The PDK used here is ASAP7 with modified .lib files: the timing, capacitance and power values were changed, while the .lef, .gds and wire RC files are unchanged. All results below are for the modified .lib, and differ from what the original PDK gives.

==> src/rtl/bp_pkg.sv <==
// bp_pkg: shared 2-bit saturating counter encoding and update helper for the branch predictor.
package bp_pkg;
    localparam int CNT_W = 2;
    typedef logic [CNT_W-1:0] cnt_t;
    localparam cnt_t CNT_SNT = 2'b00;
    localparam cnt_t CNT_WNT = 2'b01;
    localparam cnt_t CNT_WT  = 2'b10;
    localparam cnt_t CNT_ST  = 2'b11;
    localparam cnt_t CNT_RST = CNT_WNT;

    function automatic cnt_t cnt_update(input cnt_t c, input logic taken);
        return taken ? ((c == CNT_ST) ? c : c + 2'd1) : ((c == CNT_SNT) ? c : c - 2'd1);
    endfunction
endpackage

==> src/rtl/branch_predictor_bht.sv <==
// branch_history_table: array of 2-bit counters, async read, sync saturating write.
// A read and write to the same entry in one cycle returns the old value.
module branch_history_table
    import bp_pkg::*;
#(
    parameter int INDEX_BITS = 6
) (
    input  logic                  clk,
    input  logic                  reset,
    input  logic [INDEX_BITS-1:0] rd_idx_i,
    output cnt_t                  rd_cnt_o,
    input  logic                  we_i,
    input  logic [INDEX_BITS-1:0] wr_idx_i,
    input  logic                  taken_i
);
    localparam int DEPTH = 1 << INDEX_BITS;

    cnt_t table_q [DEPTH];
    cnt_t cnt_d;

    assign rd_cnt_o = table_q[rd_idx_i];
    assign cnt_d    = cnt_update(table_q[wr_idx_i], taken_i);

    always_ff @(posedge clk) begin
        if (reset) begin
            for (int i = 0; i < DEPTH; i++) table_q[i] <= CNT_RST;
        end else if (we_i) begin
            table_q[wr_idx_i] <= cnt_d;
        end
    end
endmodule

==> src/rtl/branch_predictor.sv <==
// branch_predictor: gshare-indexed 2-bit counter predictor producing the F-stage next PC
// and the D-stage correction PC; history is updated only at resolution.
module branch_predictor
    import bp_pkg::*;
#(
    parameter int PC_WIDTH   = 32,
    parameter int PC_STEP    = 1,
    parameter int INDEX_BITS = 6,
    parameter int GHR_BITS   = 4,
    parameter int GSHARE     = 1
) (
    input  logic                clk,
    input  logic                reset,
    input  logic [PC_WIDTH-1:0] pcF,
    input  logic                branchF,
    input  logic [PC_WIDTH-1:0] targetF,
    input  logic                stall,
    input  logic                flush,
    input  logic                branchD,
    input  logic                takenBranchD,
    output logic                prediction,
    output logic [PC_WIDTH-1:0] nextPC,
    output logic                predictionD,
    output logic                cpcSignal,
    output logic [PC_WIDTH-1:0] cpc
);
    logic [INDEX_BITS-1:0] idx_f, idx_q;
    logic [GHR_BITS-1:0]   ghr_q, ghr_d;
    logic [PC_WIDTH-1:0]   fall_f, fall_q, target_q;
    logic                  pred_q, train;
    cnt_t                  cnt_f;

    branch_history_table #(.INDEX_BITS(INDEX_BITS)) u_bht (
        .clk      (clk),
        .reset    (reset),
        .rd_idx_i (idx_f),
        .rd_cnt_o (cnt_f),
        .we_i     (train),
        .wr_idx_i (idx_q),
        .taken_i  (takenBranchD)
    );

    always_comb begin
        fall_f      = pcF + PC_WIDTH'(PC_STEP);
        idx_f       = (GSHARE != 0) ? pcF[INDEX_BITS-1:0] ^ INDEX_BITS'(ghr_q) : pcF[INDEX_BITS-1:0];
        prediction  = branchF & cnt_f[1];
        predictionD = pred_q;
        cpcSignal   = branchD & (takenBranchD ^ pred_q);
        cpc         = pred_q ? fall_q : target_q;
        nextPC      = cpcSignal ? cpc : (prediction ? targetF : fall_f);
        train       = branchD & ~stall;
        // Truncating cast keeps the newest GHR_BITS outcomes, valid down to GHR_BITS == 1.
        ghr_d       = GHR_BITS'({ghr_q, takenBranchD});
    end

    always_ff @(posedge clk) begin
        if (reset) ghr_q <= '0;
        else if (train) ghr_q <= ghr_d;
    end

    // D register: stall holds (beats flush), flush squashes the wrong-path fetch.
    always_ff @(posedge clk) begin
        if (reset || (!stall && flush)) begin
            pred_q   <= 1'b0;
            idx_q    <= '0;
            target_q <= '0;
            fall_q   <= '0;
        end else if (!stall) begin
            pred_q   <= prediction;
            idx_q    <= idx_f;
            target_q <= targetF;
            fall_q   <= fall_f;
        end
    end
endmodule

==> config.mk <==
export PLATFORM = asap7
export DESIGN_NAME = branch_predictor
export DESIGN_NICKNAME = d
export VERILOG_FILES = /design/src/rtl/bp_pkg.sv /design/src/rtl/branch_predictor_bht.sv /design/src/rtl/branch_predictor.sv
export SDC_FILE = /design/constraint.sdc
export NUM_CORES = 1
export LEC_CHECK = 0
export BC_NLDM_LIB_FILES = /design/modified/asap7sc7p5t_AO_RVT_FF_nldm_211120.lib /design/modified/asap7sc7p5t_INVBUF_RVT_FF_nldm_220122.lib /design/modified/asap7sc7p5t_OA_RVT_FF_nldm_211120.lib /design/modified/asap7sc7p5t_SIMPLE_RVT_FF_nldm_211120.lib /design/modified/asap7sc7p5t_SEQ_RVT_FF_nldm_220123.lib
export BUFFER_PORTS_ARGS = -buffer_cell BUFx4_ASAP7_75t_R
export CORE_MARGIN = 1
export CORE_UTILIZATION = 60
export CORNER = BC
export DETAILED_ROUTE_END_ITERATION = 6
export PLACE_DENSITY = 0.8
export SLEW_MARGIN = 20
export SYNTH_ARGS = -nofsm -noshare
export SYNTH_HDL_FRONTEND = slang
export SYNTH_HIERARCHICAL = 1
export SYNTH_MINIMUM_KEEP_SIZE = 0
export SYNTH_SLANG_ARGS = --single-unit
==> constraint.sdc <==
# times in ps, capacitances in fF
create_clock -name clk -period 971 [get_ports clk]
set_input_delay 97.1 -clock clk [delete_from_list [all_inputs] [get_ports clk]]
set_output_delay 97.1 -clock clk [all_outputs]
set_load 10 [all_outputs]
==> asap7_excerpts/config.mk <==
# From asap7/config.mk (excerpt)
# The design's config.mk overrides what is set with ?=.
export DONT_USE_CELLS          = *x1p*_ASAP7* *xp*_ASAP7*
export DONT_USE_CELLS          += SDF* ICG*
export MIN_ROUTING_LAYER       ?= M2
export MIN_CLK_ROUTING_LAYER   ?= M4
export MAX_ROUTING_LAYER       ?= M7
==> asap7_excerpts/tech.lef <==
# From asap7/lef/asap7_tech_1x_201209.lef (excerpt)
LAYER M2
  TYPE ROUTING ;
  DIRECTION HORIZONTAL ;
  WIDTH 0.018 ;
  PITCH 0.045 0.036 ;
END M2
LAYER M3
  TYPE ROUTING ;
  DIRECTION VERTICAL ;
  PITCH 0.036 ;
  WIDTH 0.018 ;
END M3
LAYER M4
  TYPE ROUTING ;
  DIRECTION HORIZONTAL ;
  PITCH 0.048 ;
  WIDTH 0.024 ;
END M4
LAYER M5
  TYPE ROUTING ;
  DIRECTION VERTICAL ;
  PITCH 0.048 ;
  WIDTH 0.024 ;
END M5
LAYER M6
  TYPE ROUTING ;
  DIRECTION HORIZONTAL ;
  PITCH 0.064 ;
  WIDTH 0.032 ;
END M6
LAYER M7
  TYPE ROUTING ;
  DIRECTION VERTICAL ;
  PITCH 0.064 ;
  WIDTH 0.032 ;
  TYPE ROUTING ;
  DIRECTION VERTICAL ;
END M7
# From asap7/lef/asap7sc7p5t_28_R_1x_220121a.lef (excerpt)
SITE asap7sc7p5t
  CLASS CORE ;
  SIZE 0.054 BY 0.270 ;
END asap7sc7p5t
==> asap7_excerpts/setRC.tcl <==
# From asap7/setRC.tcl (excerpt)
# Resistance in kohm and capacitance in fF, per um of wire. Final timing uses extracted values instead.
set_layer_rc -layer M2 -resistance 4.62311E-02 -capacitance 1.84542E-01
set_layer_rc -layer M3 -resistance 3.63251E-02 -capacitance 1.53955E-01
set_layer_rc -layer M4 -resistance 2.03083E-02 -capacitance 1.89434E-01
set_layer_rc -layer M5 -resistance 1.93005E-02 -capacitance 1.71593E-01
set_layer_rc -layer M6 -resistance 1.18619E-02 -capacitance 1.76146E-01
set_layer_rc -layer M7 -resistance 1.25311E-02 -capacitance 1.47030E-01
set_wire_rc -signal -resistance 3.23151E-02 -capacitance 1.73323E-01
set_wire_rc -clock -resistance 5.13971E-02 -capacitance 1.44549E-01
==> asap7_excerpts/modified/cells.lib <==
/* Modified .lib (not the original ASAP7 values) */
/* An excerpt, not the whole library; the values are the modified ones that the flow read. It holds,
   for a selection of cell families, the type with the most total area after synthesis. Some cells
   of the worst setup path after layout are included. Delay tables are given for some arcs of that
   path, cut to the rows and columns near its slews and loads. Of an arc's conditions, only those
   that set its delay on the path are kept. Further tables are examples, with their first few index
   points only. Units and nominal conditions, the same in each file, are given once. Everything else
   is left out. */
/* /design/modified/asap7sc7p5t_AO_RVT_FF_nldm_211120.lib (modified) */
library (asap7sc7p5t_AO_RVT_FF_nldm_211120) {
  delay_model : table_lookup;
  capacitive_load_unit (1,ff);
  leakage_power_unit : "1pW";
  time_unit : "1ps";
  voltage_unit : "1V";
  nom_voltage : 0.77;
  lu_table_template (delay_template_7x7_x1) {
    variable_1 : input_net_transition;
    variable_2 : total_output_net_capacitance;
  }
  cell (AO21x1_ASAP7_75t_R) {
    area : 0.08748;
    leakage_power () {
      value : 96.7778;
    }
    pin (Y) {
      direction : output;
      function : "(A1 * A2) + (B)";
      max_capacitance : 46.08;
      timing () {
        related_pin : "A2";
        timing_sense : positive_unate;
        timing_type : combinational;
        cell_fall (delay_template_7x7_x1) {
          index_1 ("5, 10");
          index_2 ("1.44, 2.88, 5.76");
          values ( \
            "23.5367, 29.1979, 39.5477", \
            "25.5856, 31.2289, 41.5906" \
          );
        }
      }
    }
    pin (A1) {
      direction : input;
      capacitance : 0.508407;
    }
    pin (A2) {
      direction : input;
      capacitance : 0.520022;
    }
    pin (B) {
      direction : input;
      capacitance : 0.52026;
    }
  }
}
/* /design/modified/asap7sc7p5t_INVBUF_RVT_FF_nldm_220122.lib (modified) */
library (asap7sc7p5t_INVBUF_RVT_FF_nldm_211120) {
  lu_table_template (delay_template_7x7_x1) {
    variable_1 : input_net_transition;
    variable_2 : total_output_net_capacitance;
  }
  cell (BUFx2_ASAP7_75t_R) {
    area : 0.0729;
    leakage_power () {
      value : 153.952;
    }
    pin (Y) {
      direction : output;
      function : "A";
      max_capacitance : 92.16;
    }
    pin (A) {
      direction : input;
      capacitance : 0.432782;
    }
  }
  cell (BUFx4_ASAP7_75t_R) {
    area : 0.10206;
    pin (Y) {
      direction : output;
      function : "A";
      max_capacitance : 184.32;
      timing () {
        related_pin : "A";
        timing_sense : positive_unate;
        timing_type : combinational;
        cell_fall (delay_template_7x7_x1) {
          index_1 ("10, 20");
          index_2 ("2.88, 5.76, 11.52, 23.04");
          values ( \
            "35.9971, 40.5944, 48.1168, 61.167", \
            "42.1022, 46.6726, 54.1916, 67.1913" \
          );
        }
      }
    }
    pin (A) {
      direction : input;
      capacitance : 0.436474;
    }
  }
  cell (INVx1_ASAP7_75t_R) {
    area : 0.04374;
    leakage_power () {
      value : 43.3795;
    }
    pin (Y) {
      direction : output;
      function : "!A";
      max_capacitance : 46.08;
      timing () {
        related_pin : "A";
        timing_sense : negative_unate;
        timing_type : combinational;
        cell_fall (delay_template_7x7_x1) {
          index_1 ("10, 20, 40");
          index_2 ("5.76, 11.52, 23.04");
          values ( \
            "28.3999, 49.384, 91.3499", \
            "33.5737, 54.4079, 96.4366", \
            "43.0548, 64.6329, 106.605" \
          );
        }
      }
    }
    pin (A) {
      direction : input;
      capacitance : 0.752088;
    }
  }
}
/* /design/modified/asap7sc7p5t_OA_RVT_FF_nldm_211120.lib (modified) */
library (asap7sc7p5t_OA_RVT_FF_nldm_211120) {
  lu_table_template (delay_template_7x7_x1) {
    variable_1 : input_net_transition;
    variable_2 : total_output_net_capacitance;
  }
  power_lut_template (power_template_7x7_x1) {
    variable_1 : input_transition_time;
    variable_2 : total_output_net_capacitance;
  }
  cell (OA211x2_ASAP7_75t_R) {
    area : 0.11664;
    leakage_power () {
      value : 210.95;
    }
    pin (Y) {
      direction : output;
      function : "(A1 * B * C) + (A2 * B * C)";
      max_capacitance : 92.16;
      internal_power () {
        related_pin : "C";
        when : "(!A1 * A2 * B)";
        rise_power (power_template_7x7_x1) {
          index_1 ("5, 10");
          index_2 ("1.44, 2.88, 5.76");
          values ( \
            "0.142704, 0.146434, 0.152176", \
            "0.141381, 0.144985, 0.150776" \
          );
        }
      }
    }
    pin (A1) {
      direction : input;
      capacitance : 0.459991;
    }
    pin (A2) {
      direction : input;
      capacitance : 0.484856;
    }
    pin (B) {
      direction : input;
      capacitance : 0.371464;
    }
    pin (C) {
      direction : input;
      capacitance : 0.380172;
    }
  }
  cell (OA21x2_ASAP7_75t_R) {
    area : 0.10206;
    pin (Y) {
      direction : output;
      function : "(A1 * B) + (A2 * B)";
      max_capacitance : 92.16;
      timing () {
        related_pin : "A2";
        timing_sense : positive_unate;
        timing_type : combinational;
        cell_fall (delay_template_7x7_x1) {
          index_1 ("10, 20");
          index_2 ("1.44, 2.88");
          values ( \
            "19.7509, 22.3797", \
            "22.9908, 25.6323" \
          );
        }
      }
    }
    pin (A1) {
      direction : input;
      capacitance : 0.525603;
    }
    pin (A2) {
      direction : input;
      capacitance : 0.551216;
    }
    pin (B) {
      direction : input;
      capacitance : 0.540873;
    }
  }
}
/* /design/modified/asap7sc7p5t_SIMPLE_RVT_FF_nldm_211120.lib (modified) */
library (asap7sc7p5t_SIMPLE_RVT_FF_nldm_250407) {
  lu_table_template (delay_template_7x7) {
    variable_1 : input_net_transition;
    variable_2 : total_output_net_capacitance;
  }
  power_lut_template (power_template_7x7) {
    variable_1 : input_transition_time;
    variable_2 : total_output_net_capacitance;
  }
  cell (AND2x2_ASAP7_75t_R) {
    area : 0.08748;
    cell_leakage_power : 119.72;
    leakage_power () {
      value : 119.72;
    }
    pin (Y) {
      direction : output;
      function : "(A * B)";
      max_capacitance : 92.16;
      timing () {
        related_pin : "A";
        timing_sense : positive_unate;
        timing_type : combinational;
        cell_rise (delay_template_7x7) {
          index_1 ("5, 10, 20");
          index_2 ("1.44, 2.88");
          values ( \
            "20.2305, 23.6946", \
            "21.5809, 25.0416", \
            "23.9907, 27.4699" \
          );
        }
      }
    }
    pin (A) {
      direction : input;
      capacitance : 0.554216;
    }
    pin (B) {
      direction : input;
      capacitance : 0.565471;
    }
  }
  cell (MAJx2_ASAP7_75t_R) {
    area : 0.13122;
    cell_leakage_power : 187.984;
    leakage_power () {
      value : 187.984;
    }
    pin (Y) {
      direction : output;
      function : "(A * B) + (A * C) + (B * C)";
      max_capacitance : 92.16;
      timing () {
        related_pin : "A";
        timing_sense : positive_unate;
        timing_type : combinational;
        cell_rise (delay_template_7x7) {
          index_1 ("5, 10, 20");
          index_2 ("1.44, 2.88");
          values ( \
            "20.5973, 23.784", \
            "22.3875, 25.5692", \
            "25.9286, 29.1009" \
          );
        }
      }
    }
    pin (A) {
      direction : input;
      capacitance : 0.719497;
    }
    pin (B) {
      direction : input;
      capacitance : 1.36326;
    }
    pin (C) {
      direction : input;
      capacitance : 1.174;
    }
  }
  cell (NAND2x1_ASAP7_75t_R) {
    area : 0.08748;
    cell_leakage_power : 97.1203;
    leakage_power () {
      value : 97.1203;
    }
    pin (Y) {
      direction : output;
      function : "(!A) + (!B)";
      max_capacitance : 46.08;
      timing () {
        related_pin : "B";
        timing_sense : negative_unate;
        timing_type : combinational;
        cell_rise (delay_template_7x7) {
          index_1 ("10, 20, 40");
          index_2 ("0.72, 1.44");
          values ( \
            "10.067, 12.7921", \
            "12.9596, 16.5636", \
            "17.1953, 21.9171" \
          );
        }
      }
      internal_power () {
        related_pin : "B";
        rise_power (power_template_7x7) {
          index_1 ("5, 10");
          index_2 ("0.72, 1.44, 2.88");
          values ( \
            "0.173525, 0.189719, 0.204536", \
            "0.158265, 0.172315, 0.188657" \
          );
        }
      }
    }
    pin (A) {
      direction : input;
      capacitance : 1.20846;
    }
    pin (B) {
      direction : input;
      capacitance : 1.21022;
    }
  }
  cell (NOR2x1_ASAP7_75t_R) {
    area : 0.08748;
    cell_leakage_power : 43.1205;
    leakage_power () {
      value : 43.1205;
    }
    pin (Y) {
      direction : output;
      function : "(!A * !B)";
      max_capacitance : 46.08;
      timing () {
        related_pin : "A";
        timing_sense : negative_unate;
        timing_type : combinational;
        cell_rise (delay_template_7x7) {
          index_1 ("5, 10");
          index_2 ("0.72, 1.44");
          values ( \
            "12.4933, 15.9716", \
            "14.7373, 18.3267" \
          );
        }
      }
    }
    pin (A) {
      direction : input;
      capacitance : 1.20928;
    }
    pin (B) {
      direction : input;
      capacitance : 1.22565;
    }
  }
  cell (OR2x2_ASAP7_75t_R) {
    area : 0.08748;
    pin (Y) {
      direction : output;
      function : "(A) + (B)";
      max_capacitance : 92.16;
      timing () {
        related_pin : "A";
        timing_sense : positive_unate;
        timing_type : combinational;
        cell_fall (delay_template_7x7) {
          index_1 ("160, 320");
          index_2 ("1.44, 2.88");
          values ( \
            "52.6338, 56.8971", \
            "67.7927, 72.5561" \
          );
        }
      }
    }
    pin (A) {
      direction : input;
      capacitance : 0.505225;
    }
    pin (B) {
      direction : input;
      capacitance : 0.503397;
    }
  }
  cell (OR3x1_ASAP7_75t_R) {
    area : 0.08748;
    cell_leakage_power : 140.517;
    leakage_power () {
      value : 140.517;
    }
    pin (Y) {
      direction : output;
      function : "(A) + (B) + (C)";
      max_capacitance : 46.08;
    }
    pin (A) {
      direction : input;
      capacitance : 0.575252;
    }
    pin (B) {
      direction : input;
      capacitance : 0.539605;
    }
    pin (C) {
      direction : input;
      capacitance : 0.568716;
    }
  }
  cell (XNOR2x2_ASAP7_75t_R) {
    area : 0.16038;
    pin (Y) {
      direction : output;
      function : "(A * B) + (!A * !B)";
      max_capacitance : 92.16;
      timing () {
        related_pin : "A";
        timing_sense : negative_unate;
        timing_type : combinational;
        when : "!B";
        cell_fall (delay_template_7x7) {
          index_1 ("20, 40");
          index_2 ("11.52, 23.04, 46.08");
          values ( \
            "63.6198, 84.1944, 124.502", \
            "68.4867, 89.0556, 129.331" \
          );
        }
      }
    }
    pin (A) {
      direction : input;
      capacitance : 0.844147;
    }
    pin (B) {
      direction : input;
      capacitance : 0.791185;
    }
  }
  cell (XOR2x2_ASAP7_75t_R) {
    area : 0.16038;
    cell_leakage_power : 182.955;
    leakage_power () {
      value : 182.955;
    }
    pin (Y) {
      direction : output;
      function : "(A * !B) + (!A * B)";
      max_capacitance : 92.16;
    }
    pin (A) {
      direction : input;
      capacitance : 0.776744;
    }
    pin (B) {
      direction : input;
      capacitance : 0.843757;
    }
  }
}
/* /design/modified/asap7sc7p5t_SEQ_RVT_FF_nldm_220123.lib (modified) */
library (asap7sc7p5t_SEQ_RVT_FF_nldm_220123) {
  lu_table_template (delay_template_7x7) {
    variable_1 : input_net_transition;
    variable_2 : total_output_net_capacitance;
  }
  power_lut_template (passive_power_template_7x1) {
    variable_1 : input_transition_time;
  }
  cell (DFFHQNx1_ASAP7_75t_R) {
    area : 0.2916;
    leakage_power () {
      value : 174.81;
    }
    pin (QN) {
      direction : output;
      function : "IQN";
      max_capacitance : 46.08;
      timing () {
        related_pin : "CLK";
        timing_sense : non_unate;
        timing_type : rising_edge;
        cell_rise (delay_template_7x7) {
          index_1 ("20, 40, 80");
          index_2 ("2.88, 5.76");
          values ( \
            "62.072, 74.1991", \
            "67.0063, 79.1319", \
            "73.4233, 85.5508" \
          );
        }
      }
    }
    pin (CLK) {
      direction : input;
      capacitance : 0.54811;
      internal_power () {
        when : "(!D * !QN)";
        fall_power (passive_power_template_7x1) {
          index_1 ("5, 10");
          values ( \
            "0.58395, 0.579237" \
          );
        }
      }
    }
    pin (D) {
      direction : input;
      capacitance : 0.652417;
    }
    ff (IQN,IQNN) {
      clocked_on : "CLK";
      next_state : "!D";
    }
  }
}
The following results are with the modified .lib, not the original.
; Yosys cells after proc, flatten, opt, wreduce, memory -nomap -nowiden
; Memories as Yosys holds them, arrays and structs flattened. A register that Yosys moved wholly into a read port is not among the register bits.
; Index checks and enable logic that the tools add are counted.
[word_totals]
ff_bits = 75
ramBits = 128
in_bits = 71
out_inout_bits = 67
n_memories = 1
[mem_list]
columns = memory, depth, width, rd, rd_ports_with_merged_regs, write_ports, line
row1 = u_bht.table_q, 64, 2, 2, 1, 64, branch_predictor_bht.sv:18  ; cnt_t table_q [DEPTH];
[classes]
addsub = 3
n_eq_ne = 1
mux = 16
n_bitwise = 6
reduce_logical = 5
[ops]
columns = operator, count
row1 = two-way mux 32 bit, 3
row2 = "adder 32 x 1 -> 32 bit, second input constant", 1
row3 = two-way mux 6 bit, 3
row4 = two-way mux 2 bit, 4
row5 = two-way mux 1 bit, 6
row6 = XOR 6 x 4 -> 6 bit, 1
row7 = AND 1 bit, 3
row8 = "adder 2 x 1 -> 2 bit, second input constant", 1
row9 = "equality test 2 bit, second input constant", 1
row10 = zero test 2 bit, 1
row11 = OR reduction 2 bit, 1
row12 = "subtractor 2 x 1 -> 2 bit, second input constant", 1
row13 = logical AND 1 bit, 1
row14 = zero test 1 bit, 1
row15 = logical OR 1 bit, 1
row16 = NOT 1 bit, 1
row17 = XOR 1 bit, 1

; Longest topological paths before layout
[logic_depth]
ltp_word = 7
mapped_depth = 19
mapped_depth_nobuf = 13

; Hierarchy
; Netlist, hierarchy kept.
[modules_own_cells]
columns = mod, n_inst, cells_per_inst, area_per_inst_um2
row1 = branch_history_table, 1, 1050, 121.714
row2 = branch_predictor, 1, 643, 77.522

; Least setup slack after synthesis
; No wires, ideal clock.
[synth_path]
path_kind = input -> output
startpoint = in pcF[1]
endpoint = out nextPC[12]
t_arrival_ps = 734.3
setup_slack_ps = 139.6
cell_stages = 18
n_path_buf = 7
cell_sequence = BUFx6f -> XNOR2x2 -> BUFx2 -> BUFx2 -> BUFx2 -> BUFx2 -> OA211x2 -> AO21x1 -> AO21x1 -> AO21x1 -> OA211x2 -> AO21x1 -> NAND2x1 -> INVx1 -> BUFx2 -> BUFx2 -> OA211x2 -> AO21x1
[synth_between]
elab_chain_cells = 5
elab_cells_between_ends = 6
cone_classes = 1 x add/sub / 2 x mux / 2 x bitwise / 1 x memory
[synth_lines]
columns = item, line
row1 = start: declaration, branch_predictor.sv:14  ; input logic [PC_WIDTH-1:0] pcF,
row2 = XOR 6 x 4 -> 6 bit, branch_predictor.sv:45  ; idx_f = (GSHARE != 0) ? pcF[INDEX_BITS-1:0] ^ INDEX_BITS'(ghr_q) : pcF[INDEX_BITS-1:0];
row3 = named net idx_f[1], branch_predictor.sv:27  ; logic [INDEX_BITS-1:0] idx_f, idx_q;
row4 = memory (64 x 2 bit), -
row5 = named net cnt_f[1], branch_predictor.sv:31  ; cnt_t cnt_f;
row6 = AND 1 bit, branch_predictor.sv:46  ; prediction = branchF & cnt_f[1];
row7 = named net prediction, branch_predictor.sv:21  ; output logic prediction,
row8 = two-way mux 32 bit (2 in series), branch_predictor.sv:50  ; nextPC = cpcSignal ? cpc : (prediction ? targetF : fall_f);
row9 = end: declaration, branch_predictor.sv:22  ; output logic [PC_WIDTH-1:0] nextPC,
; The timed path passes the listed nets, and every way through them passes these cells.

; Worst setup path after layout
[layout_path]
startpoint = reg ghr_q[1]
endpoint = out nextPC[1]
[layout_between]
elab_chain_cells = 5
[layout_lines]
columns = item, line
row1 = start: declaration, branch_predictor.sv:28  ; logic [GHR_BITS-1:0] ghr_q, ghr_d;
row2 = start signal: assignment, branch_predictor.sv:58  ; else if (train) ghr_q <= ghr_d;
row3 = XOR 6 x 4 -> 6 bit, branch_predictor.sv:45
row4 = named net idx_f[1], branch_predictor.sv:27
row5 = memory (64 x 2 bit), -
row6 = named net cnt_f[1], branch_predictor.sv:31
row7 = AND 1 bit, branch_predictor.sv:46
row8 = two-way mux 32 bit (2 in series), branch_predictor.sv:50
; The timed path passes the listed nets, and every way through them passes these cells.

; The excerpt's cells in the synthesized netlist
[synth_cell_usage]
columns = lib_cell, count, area_um2
row1 = DFFHQNx1, 203, 59.195
row2 = OA211x2, 154, 17.963
row3 = OA21x2, 157, 16.023
row4 = NAND2x1, 173, 15.134
row5 = BUFx2, 160, 11.664
row6 = OR3x1, 121, 10.585
row7 = AO21x1, 107, 9.360
row8 = INVx1, 160, 6.998
row9 = AND2x2, 66, 5.774
row10 = OR2x2, 37, 3.237
row11 = NOR2x1, 22, 1.925
row12 = XOR2x2, 11, 1.764
row13 = XNOR2x2, 10, 1.604
row14 = MAJx2, 2, 0.262
row15 = other types (33), 310, 37.748
row16 = total, 1693, 199.236

; Cell delays on the worst setup path of the routed design
; Loads are pin plus wire capacitance. Wire resistance can move a delay away from a plain table lookup.
[layout_path_start]
path_kind = register -> output
launch_clock_arrival_ps = 136.4
[layout_arcs]
columns = lib_cell, arc, edge_in_out, wire_delay_in_ps, input_transition_ps, output_load_fF, arc_delay_ps
row1 = DFFHQNx1, CLK to QN, rise to rise, 0.0, 21.1, 3.08, 63.1
row2 = XNOR2x2, A to Y, rise to fall, 0.2, 36.3, 32.98, 100.0
row3 = BUFx6f, A to Y, fall to fall, 6.7, 142.5, 29.84, 80.4
row4 = OA211x2, A2 to Y, fall to fall, 6.5, 62.6, 0.62, 38.2
row5 = OR3x1, B to Y, fall to fall, 0.0, 12.4, 0.48, 29.5
row6 = OA211x2, B to Y, fall to fall, 0.0, 11.9, 0.64, 28.2
row7 = AO21x1, B to Y, fall to fall, 0.0, 10.0, 0.94, 25.1
row8 = OA21x2, A2 to Y, fall to fall, 0.1, 13.0, 0.64, 19.2
row9 = AO21x1, A2 to Y, fall to fall, 0.1, 6.7, 1.81, 25.5
row10 = NAND2x1, B to Y, fall to rise, 0.3, 20.0, 1.35, 16.1
row11 = INVx1, A to Y, rise to fall, 0.0, 18.1, 22.02, 88.9
row12 = OR2x2, A to Y, fall to fall, 5.3, 187.2, 0.46, 52.2
row13 = OA211x2, C to Y, fall to fall, 0.0, 14.0, 0.61, 30.6
row14 = AO21x1, B to Y, fall to fall, 0.0, 12.6, 0.53, 24.1
row15 = BUFx4, A to Y, fall to fall, 0.0, 15.7, 10.22, 49.4
[layout_path_end]
t_arrival_ps = 827.3
t_required_ps = 873.9
setup_slack_ps = 46.6

The following results are with the modified .lib, not the original.
==> metrics list <==
- Clock tree root buffer cell: BUFx4_ASAP7_75t_R
- Setup repair after global routing left no endpoint under its margin.
* Hold buffers post-CTS: 32
- The worst register-to-register path ends at predictionD.
* Wire length per cell after detailed routing: 2.60 um
- The congestion estimate from routability-driven global placement came to 0.616.
- The cell area that synthesis handed to floorplanning was 190 um^2.
- The initial utilization of the core area, before any placement, comes to 0.611.
- Avg Cell Area, Syn: 0.119 um^2
* Number of buffers inserted by port buffering: 137
* Net count after synthesis: 1668
- The clock arrives with 12.5 ps of skew.
* Cell depth of the worst hold path: 3
- Worst Reg-to-Reg Cells: 13
- Data on the critical path arrives at its endpoint at 827 ps.
* Worst-path fanout max: 34
- Row cnt: 65
- After filler insertion, the fill cell instance count of the layout stands at 1668.
- Summed over all nets, the half-perimeter wirelength after detailed placement is 3080 um.
* Endpoint, Worst Hold: fall_q[31]
* Worst skew pair latency: 138 ps
- Maximum number of pins on one net before global-route repair: 79
- Reg-to-reg setup timing slack: 326 ps
- Footprint of the flip-flops and latches: 59.2 um^2
* Drt first-iter violations: 433
* Final-layout setup total negative slack: 0 ps
* Power Density: 3340 mW/mm^2
- Overall global routing resource usage: 0.136
- Count of placed standard cells including taps: 1677
- Highest ir drop seen on vdd: 0.880 mV
- Min Tclk post-route: 924 ps
- The first global-routing pass estimated 6840 um of wire.
* Worst slack after detailed placement: 131 ps
- Measured against its own limit, the worst slew margin works out to 0.233.
* Ratio of cells with drive above 1 in the final layout: 0.415
- Clock buffer count from CTS: 30
- Routed WL: 4560 um
* Vias: 14600
- After layout, the worst setup slack is 46.6 ps.
- DRC: 0
- Area used by multi-input combinational logic: 107 um^2
- Antenna Nets Post-Route: 0
- DIE HEIGHT: 19.8 um
- Global route overflow: 0
- Final cell count without fillers: 1753
- The worst setup path is of the register to output port kind.
- Post-CTS resize count: 0
* Worst min-delay path class: input port to register
- The via count of the first global-routing pass is 12800.
- Maximum level of the CTS H-tree: 1
- The pre-antenna-repair detailed-routing pass consisted of 4 iterations.
- For this design the static power due to leakage is 213 nW.
* Count of clock tree sinks: 203
* Die area: 392 um^2
* Achievable clock frequency: 1080 MHz
- Synthesis produced 1597 cells.
- Reg-to-reg startpoint: ghr_q[1]
- In this run the deepest clock path goes through 3 buffers.
- Max-capacitance violation count: 0
- The hold violation count in the final report is 0.
- IO Pins: 138
* Layout overhead on the synthesized area: 6.27%
- Transition time of the tightest slew-check pin: 245 ps
- The worst hold path begins at pcF[31].
* Post-CTS setup buffers: 0
- The core region is 311 um^2.
* Clock Pin Slew Worst Setup and Hold Paths: 21 ps
- Pins over their slew limit: 0
- Critical Path Start Type: register
* Synthesis warning total: 33
- Final-stage net count: 1683
- STA classifies the critical path endpoint as an output port.
* Final period util: 0.952
- Via-per-instance ratio: 8.32
* Data required time of the critical path: 874 ps
* CTS tree: done
* Status: finished, final reports clean
- Antenna diodes: 0
- Final setup violating endpoints: 0
- X dimension of the die: 19.8 um
- Design Power: 674 uW
==> registers in the layout (all words and copies together) (netlist names) <==
name           flops
target_q          32
ghr_q              4
predictionD        1
u_bht/table_q    128
fall_q            32
idx_q              6
==> stage by stage <==
step,hold WS [ps],area (um^2),util
after global routing,1.29,202,0.649
after detailed placement,57.5,193,0.620
after floorplan,55.9,190,-
after global placement,57.0,193,0.620
final,9.01,202,0.649
after CTS,1.58,202,0.649
==> how the worst max path moves through the flow <==
stage,start,end,cells past startpoint
finish,ghr_q[1],nextPC[1],14
global route,ghr_q[1],nextPC[1],14
CTS,ghr_q[1],nextPC[1],14
detailed placement,pcF[1],nextPC[1],15
global placement,pcF[1],nextPC[1],15
floorplan,pcF[1],nextPC[12],18
==> power by group <==
part	internal (mW)	total [mW]	leakage, nW	switching [mW]
Sequential	0.258	0.264	35.5	0.00579
Combinational	0.0609	0.193	168	0.132
Clock	0.105	0.217	10.3	0.113
==> placed cells by master, fill, tap and decap left out, drive strengths merged, types with 11 or more instances in the layout <==
cell type / instances
AOI21: 31
AO32: 13
OR3: 109
OAI21: 29
OR2: 37
NOR2: 16
OA211: 123
NAND3: 27
OA22: 12
OA21: 155
BUF: 224
XOR2: 19
INV: 164
DFFHQN: 203
AND2: 66
AND5: 12
XNOR2: 11
AND4: 21
NAND2: 150
OR4: 14
AND3: 61
AO21: 95
==> metal layers <==
layer,vias to the layer above,wire [um],part of all wire,GRT usage
M7,-,0,0,0
M6,0,0,0,0
M5,0,150,0.033,0.0291
M4,126,653,0.14,0.0321
M3,1171,2170,0.48,0.276
M2,7827,1580,0.35,0.320
M1,5453,-,-,-
==> worst max-delay path: stages, from the launching register on <==
cell and delay, ps:
DFFHQNx1_ASAP7_75t_R 63, XNOR2x2_ASAP7_75t_R 100, BUFx6f_ASAP7_75t_R 80, OA211x2_ASAP7_75t_R 38, OR3x1_ASAP7_75t_R 30, OA211x2_ASAP7_75t_R 28, AO21x1_ASAP7_75t_R 25, OA21x2_ASAP7_75t_R 19
AO21x1_ASAP7_75t_R 26, NAND2x1_ASAP7_75t_R 16, INVx1_ASAP7_75t_R 89, OR2x2_ASAP7_75t_R 52, OA211x2_ASAP7_75t_R 31, AO21x1_ASAP7_75t_R 24, BUFx4_ASAP7_75t_R 49
==> area by class of cell <==
cell class / instances / share of cell area
repair buffers: 181 / 0.0865
inverters: 164 / 0.0362
flip-flops and latches: 203 / 0.293
clock buffers: 43 / 0.0333
multi-input cells: 1032 / 0.532
well taps: 130 / 0.0188
Note: power is estimated with default switching activity, not from simulation.
